===== src/rtl/sum_latch_pkg.sv =====
// Shared transmitter state encoding and width helpers for the summing latch UART block.
package sum_latch_pkg;

   typedef enum logic [2:0] {
      ST_IDLE  = 3'd0,
      ST_START = 3'd1,
      ST_DATA  = 3'd2,
      ST_STOP  = 3'd3,
      ST_NEXT  = 3'd4
   } tx_state_e;

   function automatic int res_width(input int data_w, input int num_ops);
      return data_w + $clog2(num_ops) + 1;
   endfunction

   function automatic int byte_count(input int res_w);
      return (res_w + 7) / 8;
   endfunction

endpackage


===== src/rtl/uart_tx_byte.sv =====
// 8N1 serialiser for one byte: start bit, eight data bits LSB first, stop bit.
// state    | meaning
// IDLE     | line high, waiting for start_i
// START    | driving start bit (low)
// DATA     | shifting out data bits
// STOP     | driving stop bit (high); done_o pulses on its last cycle
module uart_tx_byte
   import sum_latch_pkg::*;
#(
   parameter int CLKS_PER_BIT = 434
) (
   input  logic       clk,
   input  logic       reset,
   input  logic       start_i,
   input  logic [7:0] data_i,
   output logic       txd_o,
   output logic       busy_o,
   output logic       done_o
);

   localparam int CNT_W = $clog2(CLKS_PER_BIT);
   localparam logic [CNT_W-1:0] CNT_LOAD = CNT_W'(CLKS_PER_BIT - 1);

   tx_state_e        state_q, state_d;
   logic [CNT_W-1:0] cnt_q, cnt_d;
   logic [2:0]       bit_q, bit_d;
   logic [7:0]       shift_q, shift_d;
   logic             txd_q, txd_d;
   logic             tc;

   assign tc = (cnt_q == '0);

   always_comb begin
      state_d = state_q;
      cnt_d   = cnt_q;
      bit_d   = bit_q;
      shift_d = shift_q;
      txd_d   = txd_q;
      done_o  = 1'b0;
      if (state_q != ST_IDLE) begin
         cnt_d = tc ? CNT_LOAD : cnt_q - CNT_W'(1);
      end
      case (state_q)
         ST_IDLE: begin
            if (start_i) begin
               state_d = ST_START;
               cnt_d   = CNT_LOAD;
               shift_d = data_i;
               bit_d   = '0;
               txd_d   = 1'b0;
            end
         end
         ST_START: begin
            if (tc) begin
               state_d = ST_DATA;
               txd_d   = shift_q[0];
               shift_d = shift_q >> 1;
            end
         end
         ST_DATA: begin
            if (tc) begin
               if (bit_q == 3'd7) begin
                  state_d = ST_STOP;
                  txd_d   = 1'b1;
               end else begin
                  bit_d   = bit_q + 3'd1;
                  txd_d   = shift_q[0];
                  shift_d = shift_q >> 1;
               end
            end
         end
         ST_STOP: begin
            if (tc) begin
               state_d = ST_IDLE;
               done_o  = 1'b1;
            end
         end
         default: begin
            state_d = ST_IDLE;
            txd_d   = 1'b1;
         end
      endcase
   end

   always_ff @(posedge clk) begin
      if (reset) begin
         state_q <= ST_IDLE;
         cnt_q   <= '0;
         bit_q   <= '0;
         shift_q <= '0;
         txd_q   <= 1'b1;
      end else begin
         state_q <= state_d;
         cnt_q   <= cnt_d;
         bit_q   <= bit_d;
         shift_q <= shift_d;
         txd_q   <= txd_d;
      end
   end

   assign txd_o  = txd_q;
   assign busy_o = (state_q != ST_IDLE);

endmodule


===== src/rtl/sum_latch_uart_tx.sv =====
// Latches operands on synchronised button presses, adds or subtracts them, and sends the
// result over UART as little-endian bytes.
// state    | meaning
// IDLE     | waiting for a pending result and uart_tx_en
// START    | one byte in flight inside uart_tx_byte (START/DATA/STOP)
// NEXT     | one-cycle gap after a stop bit; launches the next byte or returns to IDLE
module sum_latch_uart_tx
   import sum_latch_pkg::*;
#(
   parameter  int DATA_W       = 5,
   parameter  int NUM_OPS      = 2,
   parameter  int CLKS_PER_BIT = 434,
   localparam int RES_W        = res_width(DATA_W, NUM_OPS)
) (
   input  logic               clk,
   input  logic               reset,
   input  logic [DATA_W-1:0]  data_input,
   input  logic [NUM_OPS-1:0] save_n,
   input  logic               op_sub,
   input  logic               uart_tx_en,
   output logic               uart_txd,
   output logic               uart_tx_busy,
   output logic [RES_W-1:0]   result
);

   localparam int NBYTES = byte_count(RES_W);
   localparam int EXT_W  = 8 * NBYTES;
   localparam int BCNT_W = $clog2(NBYTES + 1);

   logic [NUM_OPS-1:0] sync1_q, sync2_q, sync3_q;
   logic [NUM_OPS-1:0] save_evt;
   logic [DATA_W-1:0]  op_q [NUM_OPS];
   logic [RES_W-1:0]   result_q, result_d;
   logic [EXT_W-1:0]   ext_d;
   logic [EXT_W-1:0]   snap_q, snap_d;
   logic [BCNT_W-1:0]  left_q, left_d;
   logic               pending_q, pending_d;
   tx_state_e          seq_q, seq_d;
   logic               tx_go;
   logic               byte_start;
   logic [7:0]         byte_data;
   logic               byte_busy;
   logic               byte_done;

   // sync3_q holds the previous synchronised level so a press is seen as a falling edge
   always_ff @(posedge clk) begin
      if (reset) begin
         sync1_q <= '1;
         sync2_q <= '1;
         sync3_q <= '1;
      end else begin
         sync1_q <= save_n;
         sync2_q <= sync1_q;
         sync3_q <= sync2_q;
      end
   end

   assign save_evt = sync3_q & ~sync2_q;

   always_ff @(posedge clk) begin
      if (reset) begin
         for (int i = 0; i < NUM_OPS; i++) op_q[i] <= '0;
      end else begin
         for (int i = 0; i < NUM_OPS; i++) begin
            if (save_evt[i]) op_q[i] <= data_input;
         end
      end
   end

   always_comb begin
      result_d = RES_W'(op_q[0]);
      for (int i = 1; i < NUM_OPS; i++) begin
         if (op_sub) result_d = result_d - RES_W'(op_q[i]);
         else        result_d = result_d + RES_W'(op_q[i]);
      end
   end

   always_comb begin
      ext_d = '0;
      ext_d[RES_W-1:0] = result_d;
      for (int i = RES_W; i < EXT_W; i++) ext_d[i] = op_sub & result_d[RES_W-1];
   end

   // Snapshot uses the combinational result so a load one edge earlier is already included
   assign tx_go = (seq_q == ST_IDLE) && pending_q && uart_tx_en;

   always_comb begin
      seq_d      = seq_q;
      snap_d     = snap_q;
      left_d     = left_q;
      byte_start = 1'b0;
      byte_data  = snap_q[7:0];
      case (seq_q)
         ST_IDLE: begin
            if (tx_go) begin
               byte_start = 1'b1;
               byte_data  = ext_d[7:0];
               snap_d     = ext_d >> 8;
               left_d     = BCNT_W'(NBYTES - 1);
               seq_d      = ST_START;
            end
         end
         ST_START: begin
            if (byte_done) seq_d = ST_NEXT;
         end
         ST_NEXT: begin
            if (left_q != '0) begin
               byte_start = 1'b1;
               byte_data  = snap_q[7:0];
               snap_d     = snap_q >> 8;
               left_d     = left_q - BCNT_W'(1);
               seq_d      = ST_START;
            end else begin
               seq_d = ST_IDLE;
            end
         end
         default: seq_d = ST_IDLE;
      endcase
   end

   // A load on the launch edge keeps pending set: that snapshot predates the new operand
   assign pending_d = (|save_evt) ? 1'b1 : (tx_go ? 1'b0 : pending_q);

   always_ff @(posedge clk) begin
      if (reset) begin
         result_q  <= '0;
         pending_q <= 1'b0;
         seq_q     <= ST_IDLE;
         snap_q    <= '0;
         left_q    <= '0;
      end else begin
         result_q  <= result_d;
         pending_q <= pending_d;
         seq_q     <= seq_d;
         snap_q    <= snap_d;
         left_q    <= left_d;
      end
   end

   uart_tx_byte #(
      .CLKS_PER_BIT(CLKS_PER_BIT)
   ) u_tx_byte (
      .clk    (clk),
      .reset  (reset),
      .start_i(byte_start),
      .data_i (byte_data),
      .txd_o  (uart_txd),
      .busy_o (byte_busy),
      .done_o (byte_done)
   );

   assign uart_tx_busy = byte_busy || ((seq_q == ST_NEXT) && (left_q != '0));
   assign result       = result_q;

endmodule

===== config.mk =====
export PLATFORM = ihp-sg13g2
export DESIGN_NAME = sum_latch_uart_tx
export DESIGN_NICKNAME = d
export VERILOG_FILES = /design/src/rtl/sum_latch_pkg.sv /design/src/rtl/uart_tx_byte.sv /design/src/rtl/sum_latch_uart_tx.sv
export SDC_FILE = /design/constraint.sdc
export NUM_CORES = 1
export LEC_CHECK = 0
export BUFFER_PORTS_ARGS = -buffer_cell sg13g2_buf_2
export CAP_MARGIN = 20
export CORE_UTILIZATION = 58
export CTS_BUF_LIST = sg13g2_buf_2
export CTS_CLUSTER_DIAMETER = 100
export CTS_CLUSTER_SIZE = 6
export DETAILED_ROUTE_END_ITERATION = 10
export HOLD_SLACK_MARGIN = 0.12
export PLACE_DENSITY = 0.79
export SETUP_SLACK_MARGIN = 0.02
export SLEW_MARGIN = 10
export SYNTH_ARGS = -nofsm -noshare
export SYNTH_HDL_FRONTEND = slang
export SYNTH_SLANG_ARGS = --single-unit

===== constraint.sdc =====
create_clock -name clk -period 2.95 [get_ports clk]
set_clock_uncertainty 0.15 [all_clocks]
set_input_delay 0.1475 -clock clk [delete_from_list [all_inputs] [get_ports clk]]
set_output_delay 0.1475 -clock clk [all_outputs]
set_load 0.02 [all_outputs]

===== ihp-sg13g2_excerpts/config.mk =====
# From ihp-sg13g2/config.mk (excerpt)
# A value set with ?= is a default, which the design's own settings replace.
export DONT_USE_CELLS += \
sg13g2_lgcp_1 \
sg13g2_sighold \
sg13g2_slgcp_1 \
sg13g2_dfrbp_2
export IO_PLACER_V ?= Metal2
export IO_PLACER_H ?= Metal3
export CORE_MARGIN ?= 17.5
export PLACE_DENSITY ?= 0.65
export MIN_ROUTING_LAYER    ?= Metal2
export MAX_ROUTING_LAYER    ?= Metal5

===== ihp-sg13g2_excerpts/tech.lef =====
# From ihp-sg13g2/lef/sg13g2_tech.lef (excerpt)
LAYER Metal2
  TYPE ROUTING ;
  DIRECTION VERTICAL ;
  PITCH 0.48 ;
  WIDTH 0.20 ;
END Metal2
LAYER Metal3
  TYPE ROUTING ;
  DIRECTION HORIZONTAL ;
  PITCH 0.42 ;
  WIDTH 0.20 ;
END Metal3
LAYER Metal4
  TYPE ROUTING ;
  DIRECTION VERTICAL ;
  PITCH 0.48 ;
  WIDTH 0.20 ;
END Metal4
LAYER Metal5
  TYPE ROUTING ;
  DIRECTION HORIZONTAL ;
  PITCH 0.42 ;
  WIDTH 0.20 ;
END Metal5
# From ihp-sg13g2/lef/sg13g2_stdcell.lef (excerpt)
SITE CoreSite
  CLASS CORE ;
  SIZE 0.48 BY 3.78 ;
END CoreSite

===== ihp-sg13g2_excerpts/setRC.tcl =====
# From ihp-sg13g2/setRC.tcl (excerpt)
# Resistance in kohm and capacitance in pF, per um of wire. Final timing uses extracted values instead.
set_layer_rc -layer Metal2 -resistance 2.53519E-03 -capacitance 1.69121E-04
set_layer_rc -layer Metal3 -resistance 1.54329E-03 -capacitance 1.82832E-04
set_layer_rc -layer Metal4 -resistance 6.31424E-04 -capacitance 1.66454E-04
set_layer_rc -layer Metal5 -resistance 6.84051E-04 -capacitance 8.57431E-05
set_wire_rc -signal -resistance 2.07259E-03 -capacitance 1.73072E-04
set_wire_rc -clock -resistance 2.48603E-03 -capacitance 1.44812E-04

===== ihp-sg13g2_excerpts/cells.lib =====
/* Excerpt of the cell library that the flow read, with its values unchanged. It holds, for a
   selection of cell families, the type with the most instances after synthesis. Some cells of the
   worst setup path after synthesis are included. Some of that path's arcs have their delay table,
   with only the index points near the path's slews and loads. Everything else is left out. */
/* ihp-sg13g2/lib/sg13g2_stdcell_typ_1p20V_25C.lib */
library (sg13g2_stdcell_typ_1p20V_25C) {
  delay_model : table_lookup;
  capacitive_load_unit (1,pf);
  leakage_power_unit : "1pW";
  time_unit : "1ns";
  voltage_unit : "1V";
  input_threshold_pct_fall : 50;
  input_threshold_pct_rise : 50;
  nom_temperature : 25;
  nom_voltage : 1.2;
  output_threshold_pct_fall : 50;
  output_threshold_pct_rise : 50;
  slew_lower_threshold_pct_fall : 20;
  slew_lower_threshold_pct_rise : 20;
  slew_upper_threshold_pct_fall : 80;
  slew_upper_threshold_pct_rise : 80;
  operating_conditions (sg13g2_stdcell_typ_1p20V_25C) {
    process : 1;
    temperature : 25;
    voltage : 1.2;
  }
  lu_table_template (TIMING_DELAY_7x7ds1) {
    variable_1 : input_net_transition;
    variable_2 : total_output_net_capacitance;
  }
  cell (sg13g2_dfrbpq_1) {
    area : 48.9888;
    cell_leakage_power : 510.516;
    pin (Q) {
      direction : "output";
      function : "IQ";
      timing () {
        related_pin : "CLK";
        timing_sense : non_unate;
        timing_type : rising_edge;
        cell_fall (TIMING_DELAY_7x7ds1) {
          index_1 ("0.0186, 0.0966");
          index_2 ("0.001, 0.0234");
          values ( \
            "0.154285, 0.209118", \
            "0.191894, 0.246853" \
          );
        }
      }
    }
    pin (CLK) {
      direction : "input";
      capacitance : 0.00276968;
      rise_capacitance : 0.00296935;
      fall_capacitance : 0.00253673;
    }
    pin (D) {
      direction : "input";
      capacitance : 0.00141962;
      rise_capacitance : 0.00140953;
      fall_capacitance : 0.00142972;
    }
    pin (RESET_B) {
      direction : "input";
      capacitance : 0.00508666;
      rise_capacitance : 0.00509659;
      fall_capacitance : 0.00507838;
    }
    ff (IQ,IQN) {
      clear : "RESET_B'";
      clocked_on : "CLK";
      next_state : "D";
    }
  }
  cell (sg13g2_nand2_1) {
    area : 7.2576;
    cell_leakage_power : 81.2456;
    pin (Y) {
      direction : "output";
      function : "!(A*B)";
    }
    pin (A) {
      direction : "input";
      capacitance : 0.00288593;
      rise_capacitance : 0.00292764;
      fall_capacitance : 0.00284422;
    }
    pin (B) {
      direction : "input";
      capacitance : 0.00297812;
      rise_capacitance : 0.00309603;
      fall_capacitance : 0.0028602;
    }
  }
  cell (sg13g2_nand2b_2) {
    area : 14.5152;
    pin (Y) {
      direction : "output";
      function : "!(!A_N*B)";
      timing () {
        related_pin : "B";
        timing_sense : negative_unate;
        timing_type : combinational;
        cell_rise (TIMING_DELAY_7x7ds1) {
          index_1 ("0.0186, 0.0966, 0.174, 0.3294");
          index_2 ("0.001, 0.0468");
          values ( \
            "0.0202435, 0.0865096", \
            "0.0386663, 0.129232", \
            "0.0476274, 0.162803", \
            "0.0583071, 0.215122" \
          );
        }
      }
    }
    pin (A_N) {
      direction : "input";
      capacitance : 0.00219968;
      rise_capacitance : 0.00223209;
      fall_capacitance : 0.00216728;
    }
    pin (B) {
      direction : "input";
      capacitance : 0.00561566;
      rise_capacitance : 0.00570838;
      fall_capacitance : 0.00552294;
    }
  }
  cell (sg13g2_nor2_1) {
    area : 7.2576;
    cell_leakage_power : 82.9235;
    pin (Y) {
      direction : "output";
      function : "!(A+B)";
    }
    pin (A) {
      direction : "input";
      capacitance : 0.00304068;
      rise_capacitance : 0.00301218;
      fall_capacitance : 0.00306918;
    }
    pin (B) {
      direction : "input";
      capacitance : 0.00291906;
      rise_capacitance : 0.00299277;
      fall_capacitance : 0.00284534;
    }
  }
  cell (sg13g2_nor4_2) {
    area : 21.7728;
    pin (Y) {
      direction : "output";
      function : "!(A+B+C+D)";
      timing () {
        related_pin : "B";
        timing_sense : negative_unate;
        timing_type : combinational;
        cell_rise (TIMING_DELAY_7x7ds1) {
          index_1 ("0.0186, 0.0966");
          index_2 ("0.001, 0.0468");
          values ( \
            "0.106402, 0.381209", \
            "0.131772, 0.407908" \
          );
        }
      }
    }
    pin (A) {
      direction : "input";
      capacitance : 0.00575888;
      rise_capacitance : 0.00569235;
      fall_capacitance : 0.0058254;
    }
    pin (B) {
      direction : "input";
      capacitance : 0.00571716;
      rise_capacitance : 0.00569981;
      fall_capacitance : 0.0057345;
    }
    pin (C) {
      direction : "input";
      capacitance : 0.00567206;
      rise_capacitance : 0.00570015;
      fall_capacitance : 0.00564397;
    }
    pin (D) {
      direction : "input";
      capacitance : 0.00553397;
      rise_capacitance : 0.00571868;
      fall_capacitance : 0.00534926;
    }
  }
  cell (sg13g2_o21ai_1) {
    area : 9.072;
    cell_leakage_power : 126.64;
    pin (Y) {
      direction : "output";
      function : "!((A1+A2)*B1)";
      timing () {
        related_pin : "A2";
        timing_sense : negative_unate;
        timing_type : combinational;
        cell_rise (TIMING_DELAY_7x7ds1) {
          index_1 ("0.0186, 0.0966");
          index_2 ("0.001, 0.0234, 0.039");
          values ( \
            "0.0584838, 0.216364, 0.323736", \
            "0.0878974, 0.251992, 0.359716" \
          );
        }
      }
    }
    pin (A1) {
      direction : "input";
      capacitance : 0.00337155;
      rise_capacitance : 0.00346418;
      fall_capacitance : 0.00327892;
    }
    pin (A2) {
      direction : "input";
      capacitance : 0.0033406;
      rise_capacitance : 0.00352754;
      fall_capacitance : 0.00315366;
    }
    pin (B1) {
      direction : "input";
      capacitance : 0.00320963;
      rise_capacitance : 0.00329962;
      fall_capacitance : 0.00311964;
    }
  }
  cell (sg13g2_or3_1) {
    area : 12.7008;
    pin (X) {
      direction : "output";
      function : "(A+B+C)";
      timing () {
        related_pin : "C";
        timing_sense : positive_unate;
        timing_type : combinational;
        cell_fall (TIMING_DELAY_7x7ds1) {
          index_1 ("0.0186, 0.0966");
          index_2 ("0.001, 0.0234");
          values ( \
            "0.11264, 0.18736", \
            "0.141305, 0.216676" \
          );
        }
      }
    }
    pin (A) {
      direction : "input";
      capacitance : 0.00259423;
      rise_capacitance : 0.00260481;
      fall_capacitance : 0.00258366;
    }
    pin (B) {
      direction : "input";
      capacitance : 0.00252763;
      rise_capacitance : 0.00256438;
      fall_capacitance : 0.00249088;
    }
    pin (C) {
      direction : "input";
      capacitance : 0.00240308;
      rise_capacitance : 0.00249939;
      fall_capacitance : 0.00230678;
    }
  }
}

# Yosys cells after proc, flatten, opt, wreduce, memory -nomap -nowiden
# Memories as Yosys holds them, arrays and structs flattened.
# Cells that the tools add are included.
totals:
  reg_bits: 50
  ram_bits: 10
  elab_cells: 113
  mem_count: 1
mem_list:
  columns: ["memory", "words", "word_bits", "rd", "rd_clocked_by_memory_dff", "wr", "line", "text"]
  rows:
  - ["op_q", 2, 5, 2, 0, 2, "sum_latch_uart_tx.sv:32", "logic [DATA_W-1:0] op_q [NUM_OPS];"]
classes:
  n_addsub: 5
  n_eq_ne: 15
  muxes: 53
  bitwise_logic: 6
  n_reduce_logical: 20
ops:
  columns: ["cell", "count"]
  rows:
  - ["8-bit 2-to-1 mux", 8]
  - ["9-bit 2-to-1 mux", 4]
  - ["3-bit 2-to-1 mux", 10]
  - ["8-bit one-hot mux with 3 select lines", 1]
  - ["1-bit 2-to-1 mux", 20]
  - ["8-bit one-hot mux with 2 select lines", 1]
  - ["3-bit one-hot mux with 4 select lines", 1]
  - ["5-bit 2-to-1 mux", 2]
  - ["2-bit != test, second input constant", 5]
  - ["5-bit AND reduction", 2]
  - ["9-bit logical NOT", 1]
  - ["3-bit one-hot mux with 3 select lines", 1]
  - ["9-bit by 1-bit subtractor with 9-bit output, second input constant", 1]
  - ["2-bit by 1-bit != test with 1-bit output, second input constant", 4]
  - ["4-bit AND reduction", 2]
  - ["7-bit 2-to-1 mux", 1]
  - ["5-bit by 5-bit adder with 6-bit output", 1]
  - ["3-bit by 1-bit equality test with 1-bit output, second input constant", 2]
  - ["3-bit by 2-bit equality test with 1-bit output, second input constant", 2]
  - ["3-bit equality test, second input constant", 2]
  - ["3-bit logical NOT", 2]
  - ["3-bit one-hot mux with 2 select lines", 1]
  - ["2-bit nonzero test", 3]
  - ["3-bit nonzero test", 2]
  - ["15 further kinds", 20]

# Logic depth before layout (Yosys ltp)
# An unclocked memory read counts as a cell.
logic_depth:
  depth_word: 8
  depth_mapped: 8

# Hierarchy
# A second synthesis with hierarchy kept.
hier_totals:
  cells_unflattened: 335
  hier_area_um2: 5132.7
modules_own_cells:
  columns: ["module", "instances", "cells_per_inst", "area_per_inst_um2", "seq_area_each_um2"]
  rows:
  - ["sum_latch_uart_tx", 1, 184, 2799.5, 1273.7]
  - ["uart_tx_byte", 1, 151, 2333.2, 1126.7]

# Worst setup path after synthesis
# No wires, ideal clock.
synth_timing:
  kind: "register to register"
  startpoint: "register u_tx_byte.cnt_q[0]"
  endpoint: "register u_tx_byte.shift_q[4]"
  t_arrival_ns: 1.253
  slack_ns: 1.420
  path_stages_with_launch: 9
  path_buffers: 1
  period_less_slack_ns: 1.530
  cell_sequence: "dfrbpq_1 > or3_1 > buf_4 > nor4_2 > nand4_1 > nand2b_2 > o21ai_1 > or3_1 > o21ai_1"
synth_via:
  elab_chain_cells: 3
synth_lines:
  columns: ["item", "line", "text"]
  rows:
  - ["start: declaration", "uart_tx_byte.sv:25", "logic [CNT_W-1:0] cnt_q, cnt_d;"]
  - ["start signal: assignment", "uart_tx_byte.sv:94", "cnt_q <= cnt_d;"]
  - ["9-bit logical NOT (*)", "uart_tx_byte.sv:31", "assign tc = (cnt_q == '0);"]
  - ["2-bit by 1-bit != test with 1-bit output (no source line)", null, null]
  - ["5-bit AND reduction (no source line) (*)", null, null]
  - ["end signal: assignment", "uart_tx_byte.sv:96", "shift_q <= shift_d;"]
  - ["end: declaration", "uart_tx_byte.sv:27", "logic [7:0] shift_q, shift_d;"]
# Mark *: on every way between the ends. The rest lies on a longest branch, timed or not.
# A chain may end at the register's enable or synchronous reset.

# The excerpt's cells in the synthesized netlist
synth_cell_usage:
  columns: ["lib_cell", "count", "area_um2"]
  rows:
  - ["dfrbpq_1", 49, 2400.5]
  - ["nand2_1", 38, 275.8]
  - ["nor2_1", 35, 254.0]
  - ["o21ai_1", 31, 281.2]
  - ["or3_1", 4, 50.8]
  - ["nor4_2", 1, 21.8]
  - ["nand2b_2", 1, 14.5]
  - ["other types (23)", 153, 1531.1]
  - ["all cells", 312, 4829.7]

# Slew, load and delay along the worst setup path after synthesis
# No wires, ideal clock.
synth_launch:
  kind: "register to register"
  launch_clock_arrival_ns: 0.0000
synth_path_arcs:
  columns: ["lib_cell", "pins", "edges", "input_transition_ns", "load_cap_pF", "cell_delay_ns", "out_arrival_ns"]
  rows:
  - ["dfrbpq_1", "CLK->Q", "rise->fall", 0.0000, 0.0118, 0.1717, 0.1717]
  - ["or3_1", "A->X", "fall->fall", 0.0454, 0.0036, 0.1508, 0.3224]
  - ["buf_4", "A->X", "fall->fall", 0.0360, 0.0261, 0.0882, 0.4107]
  - ["nor4_2", "B->Y", "fall->rise", 0.0352, 0.0270, 0.2679, 0.6786]
  - ["nand4_1", "C->Y", "rise->fall", 0.2848, 0.0106, 0.2295, 0.9081]
  - ["nand2b_2", "B->Y", "fall->rise", 0.1719, 0.0122, 0.0755, 0.9836]
  - ["o21ai_1", "A2->Y", "rise->fall", 0.0616, 0.0049, 0.0696, 1.0532]
  - ["or3_1", "C->X", "fall->fall", 0.0504, 0.0032, 0.1315, 1.1847]
  - ["o21ai_1", "A2->Y", "fall->rise", 0.0366, 0.0014, 0.0682, 1.2529]
synth_capture:
  t_arrival_ns: 1.2529
  t_required_ns: 2.6729
  slack_ns: 1.4200

==> flow_summary.ini <==
[sta]
drv_fanout = 0
fmax_mhz = 571
tns_ps = 0
hold_viol_final = 0
rsz0062_at_grt = no
setup_viol = 0
setup_ws_ps = 1200
slew_viol_final = 0
period_minus_slack_ps = 1750
finalCritPeriodShare = 0.594
tightest_slew_ps = 323
max-slew-margin-rel = 0.871

[global_routing]
antenna_found_initial = 0
grt_pass1_vias = 2319
grtUsagemetal3 = 0.109
use_metal4 = 0
grt_first_pass_wirelength_mm = 13.0
metal2_usage = 0.185
grt_overflow_total = 0
grt.busiest_layer = Metal2
grt_max_degree = 9
grt.total_usage = 0.0713

[place]
post-dp-hpwl_mm = 5.99
dp_worst_setup_slack_ps = 1250
dp_cells = 382
port_buffers = 19
gp_congestion = 0.462

[synth]
syn_avg_cell_area_um2 = 15.5
syn_inst = 312
yosysUniqueCellTypes = 30
syn_area_mm2 = 0.00483
ys.warnings.count = 1
synth.yosys.seq_area_share = 0.497
synth-seq-cells = 49

[floorplanning]
fp-row-count = 23
start_util = 0.612
fp.dieArea_mm2 = 0.0159
fp.dieW_um = 126
ios = 20
core-area_mm2 = 0.00789
tap_cells = 0
die_y_um = 126

[power_and_ir_drop]
netSwitchingFraction = 0.210
irDropWorstVdd_mv = 1.49
seqPwrFrac = 0.700
powerDensity_mw_per_mm2 = 244
p_leak_nw = 162
p_switching_uw = 289
combPwrFrac = 0.147
p_int_mw = 1.09
clock_power_share = 0.153

[clocking]
cts_buffers = 9
clkSinkCount = 49
cts_tree = built
postCtsResizedCells = 0
clk_latency_ps = 260
ctsHoldBuffers = 11
clkTransAtPathRegs_ps = 80
cts.path.max_buffers = 2
root_buffer = buf_2
cts_setup_buffers = 0
h-tree-depth = 3

[route]
drt_wl_total_mm = 7.95
dr.pass1.iters = 4
vias_per_cell = 5.65
vias = 2311
drtIter0Drc = 108
ant_nets = 0
route.detailed.drc = 0
routedWlPerCell_um = 19.4

[setup_path]
cp.required_ps = 2940
rr_worst_depth = 8
worstPathMaxFanout = 8
critPathKind = flip-flop to flip-flop
endpoint_kind = flip-flop
r2r_setup_slack_ps = 1200
crit_arrival_ps = 1740
start_kind = flip-flop

[run_status]
outcome = completed

[flow_run]
maxCapViolCount = 0

[finish]
final_cells = 409
fin_util = 0.716
multi_input_area_mm2 = 0.00222
seqCellArea_mm2 = 0.00240
diodes = 0
drive_above_1_share = 0.0733
layout_common_cells = dfrbpq_1 (49), tiehi (49), nand2_1 (38)
nets = 415
area_delta_synth_final_pct = 16.9
nFillCells = 390

[worst_hold_path]
whs_path_depth = 1
hold_class = flip-flop to flip-flop
## power groups by stage
stage                     registers [mW]  clock network, mW  logic [mW]
after CTS                          0.961              0.219       0.199
after global placement             0.980                  0       0.185
after detailed placement           0.981                  0       0.190
after global routing               0.963              0.242       0.227
final                              0.962              0.211       0.202
after floorplan                    0.978                  0       0.146
## area by class of cell
| class | count | area share |
|---|---|---|
| Timing Repair Buffer | 46 | 0.0829 |
| Tie cell | 49 | 0.0630 |
| Clock inverter | 7 | 0.00675 |
| Multi-Input combinational cell | 233 | 0.393 |
| Clock buffer | 9 | 0.0145 |
| Inverter | 16 | 0.0154 |
| Sequential cell | 49 | 0.425 |
## path summary, 6_finish.rpt
path	startpoint	endpoint
worst min register to register	seq_q[2]$_SDFFE_PP0P_	seq_q[2]$_SDFFE_PP0P_
worst min-delay path	seq_q[2]$_SDFFE_PP0P_	seq_q[2]$_SDFFE_PP0P_
worst max-delay path	op_q[0][0]$_DFFE_PP_	u_tx_byte.shift_q[5]$_SDFFE_PP0P_
worst max register to register	op_q[0][0]$_DFFE_PP_	u_tx_byte.shift_q[5]$_SDFFE_PP0P_
## registers in the layout, summed over array words and instances, names as in the netlist
signal             cells
seq_q                  2
pending_q              1
op_q                  10
sync1_q                2
u_tx_byte.shift_q      8
u_tx_byte.bit_q        3
sync2_q                2
u_tx_byte.txd_o        1
u_tx_byte.state_q      2
result                 7
u_tx_byte.cnt_q        9
sync3_q                2
## Yosys cell counts
master / n / share of area
a21o_1: 8 / 0.021
a21oi_1: 28 / 0.053
a221oi_1: 9 / 0.027
a22oi_1: 7 / 0.016
and2_1: 8 / 0.015
and3_1: 2 / 0.0053
and4_1: 2 / 0.0060
buf_1: 11 / 0.017
buf_4: 1 / 0.0030
buf_8: 1 / 0.0049
dfrbpq_1: 49 / 0.50
inv_1: 16 / 0.018
mux2_1: 1 / 0.0038
nand2_1: 38 / 0.057
nand2b_1: 8 / 0.015
nand2b_2: 1 / 0.0030
nand3_1: 8 / 0.015
nand3b_1: 1 / 0.0026
nand4_1: 4 / 0.0090
nor2_1: 35 / 0.053
nor2b_1: 5 / 0.0094
nor3_1: 8 / 0.015
nor4_1: 2 / 0.0045
nor4_2: 1 / 0.0045
o21ai_1: 31 / 0.058
or2_1: 9 / 0.017
or3_1: 4 / 0.011
tiehi: 1 / 0.0015
xnor2_1: 7 / 0.021
xor2_1: 6 / 0.018
## per-layer routing
layer,wire length (um),vias up
Metal2,4400,1023
Metal5,23,-
Metal3,3300,43
Metal1,-,1243
Metal4,225,2
## logic make-up after synthesis
family | count (synthesis) | synth area share
AND/OR/NAND/NOR | 136 | 0.242
buffers and inverters | 29 | 0.0425
XOR/XNOR | 13 | 0.0391
multiplexers | 1 | 0.00376
other | 1 | 0.00150
AO/OA/AOI/OAI | 83 | 0.175
flip-flops | 49 | 0.497
## critical path, cell delays in order (launching register included)
cell and delay [ps]:
dfrbpq_1 200, buf_1 160, nand2b_1 150, o21ai_1 130, a221oi_1 260, a22oi_1 130, nor4_1 250, nand2b_1 130
a221oi_1 70
## metrics by stage
stage | instance area [um2] | hold slack [ps] | total power [mW]
finish | 5650 | 139 | 1.38
floorplan | 5180 | 99.8 | 1.12
global placement | 5350 | 113 | 1.16
global route | 5650 | 154 | 1.43
CTS | 5650 | 142 | 1.38
detailed placement | 5350 | 121 | 1.17
(Power assumes the default switching activity.)
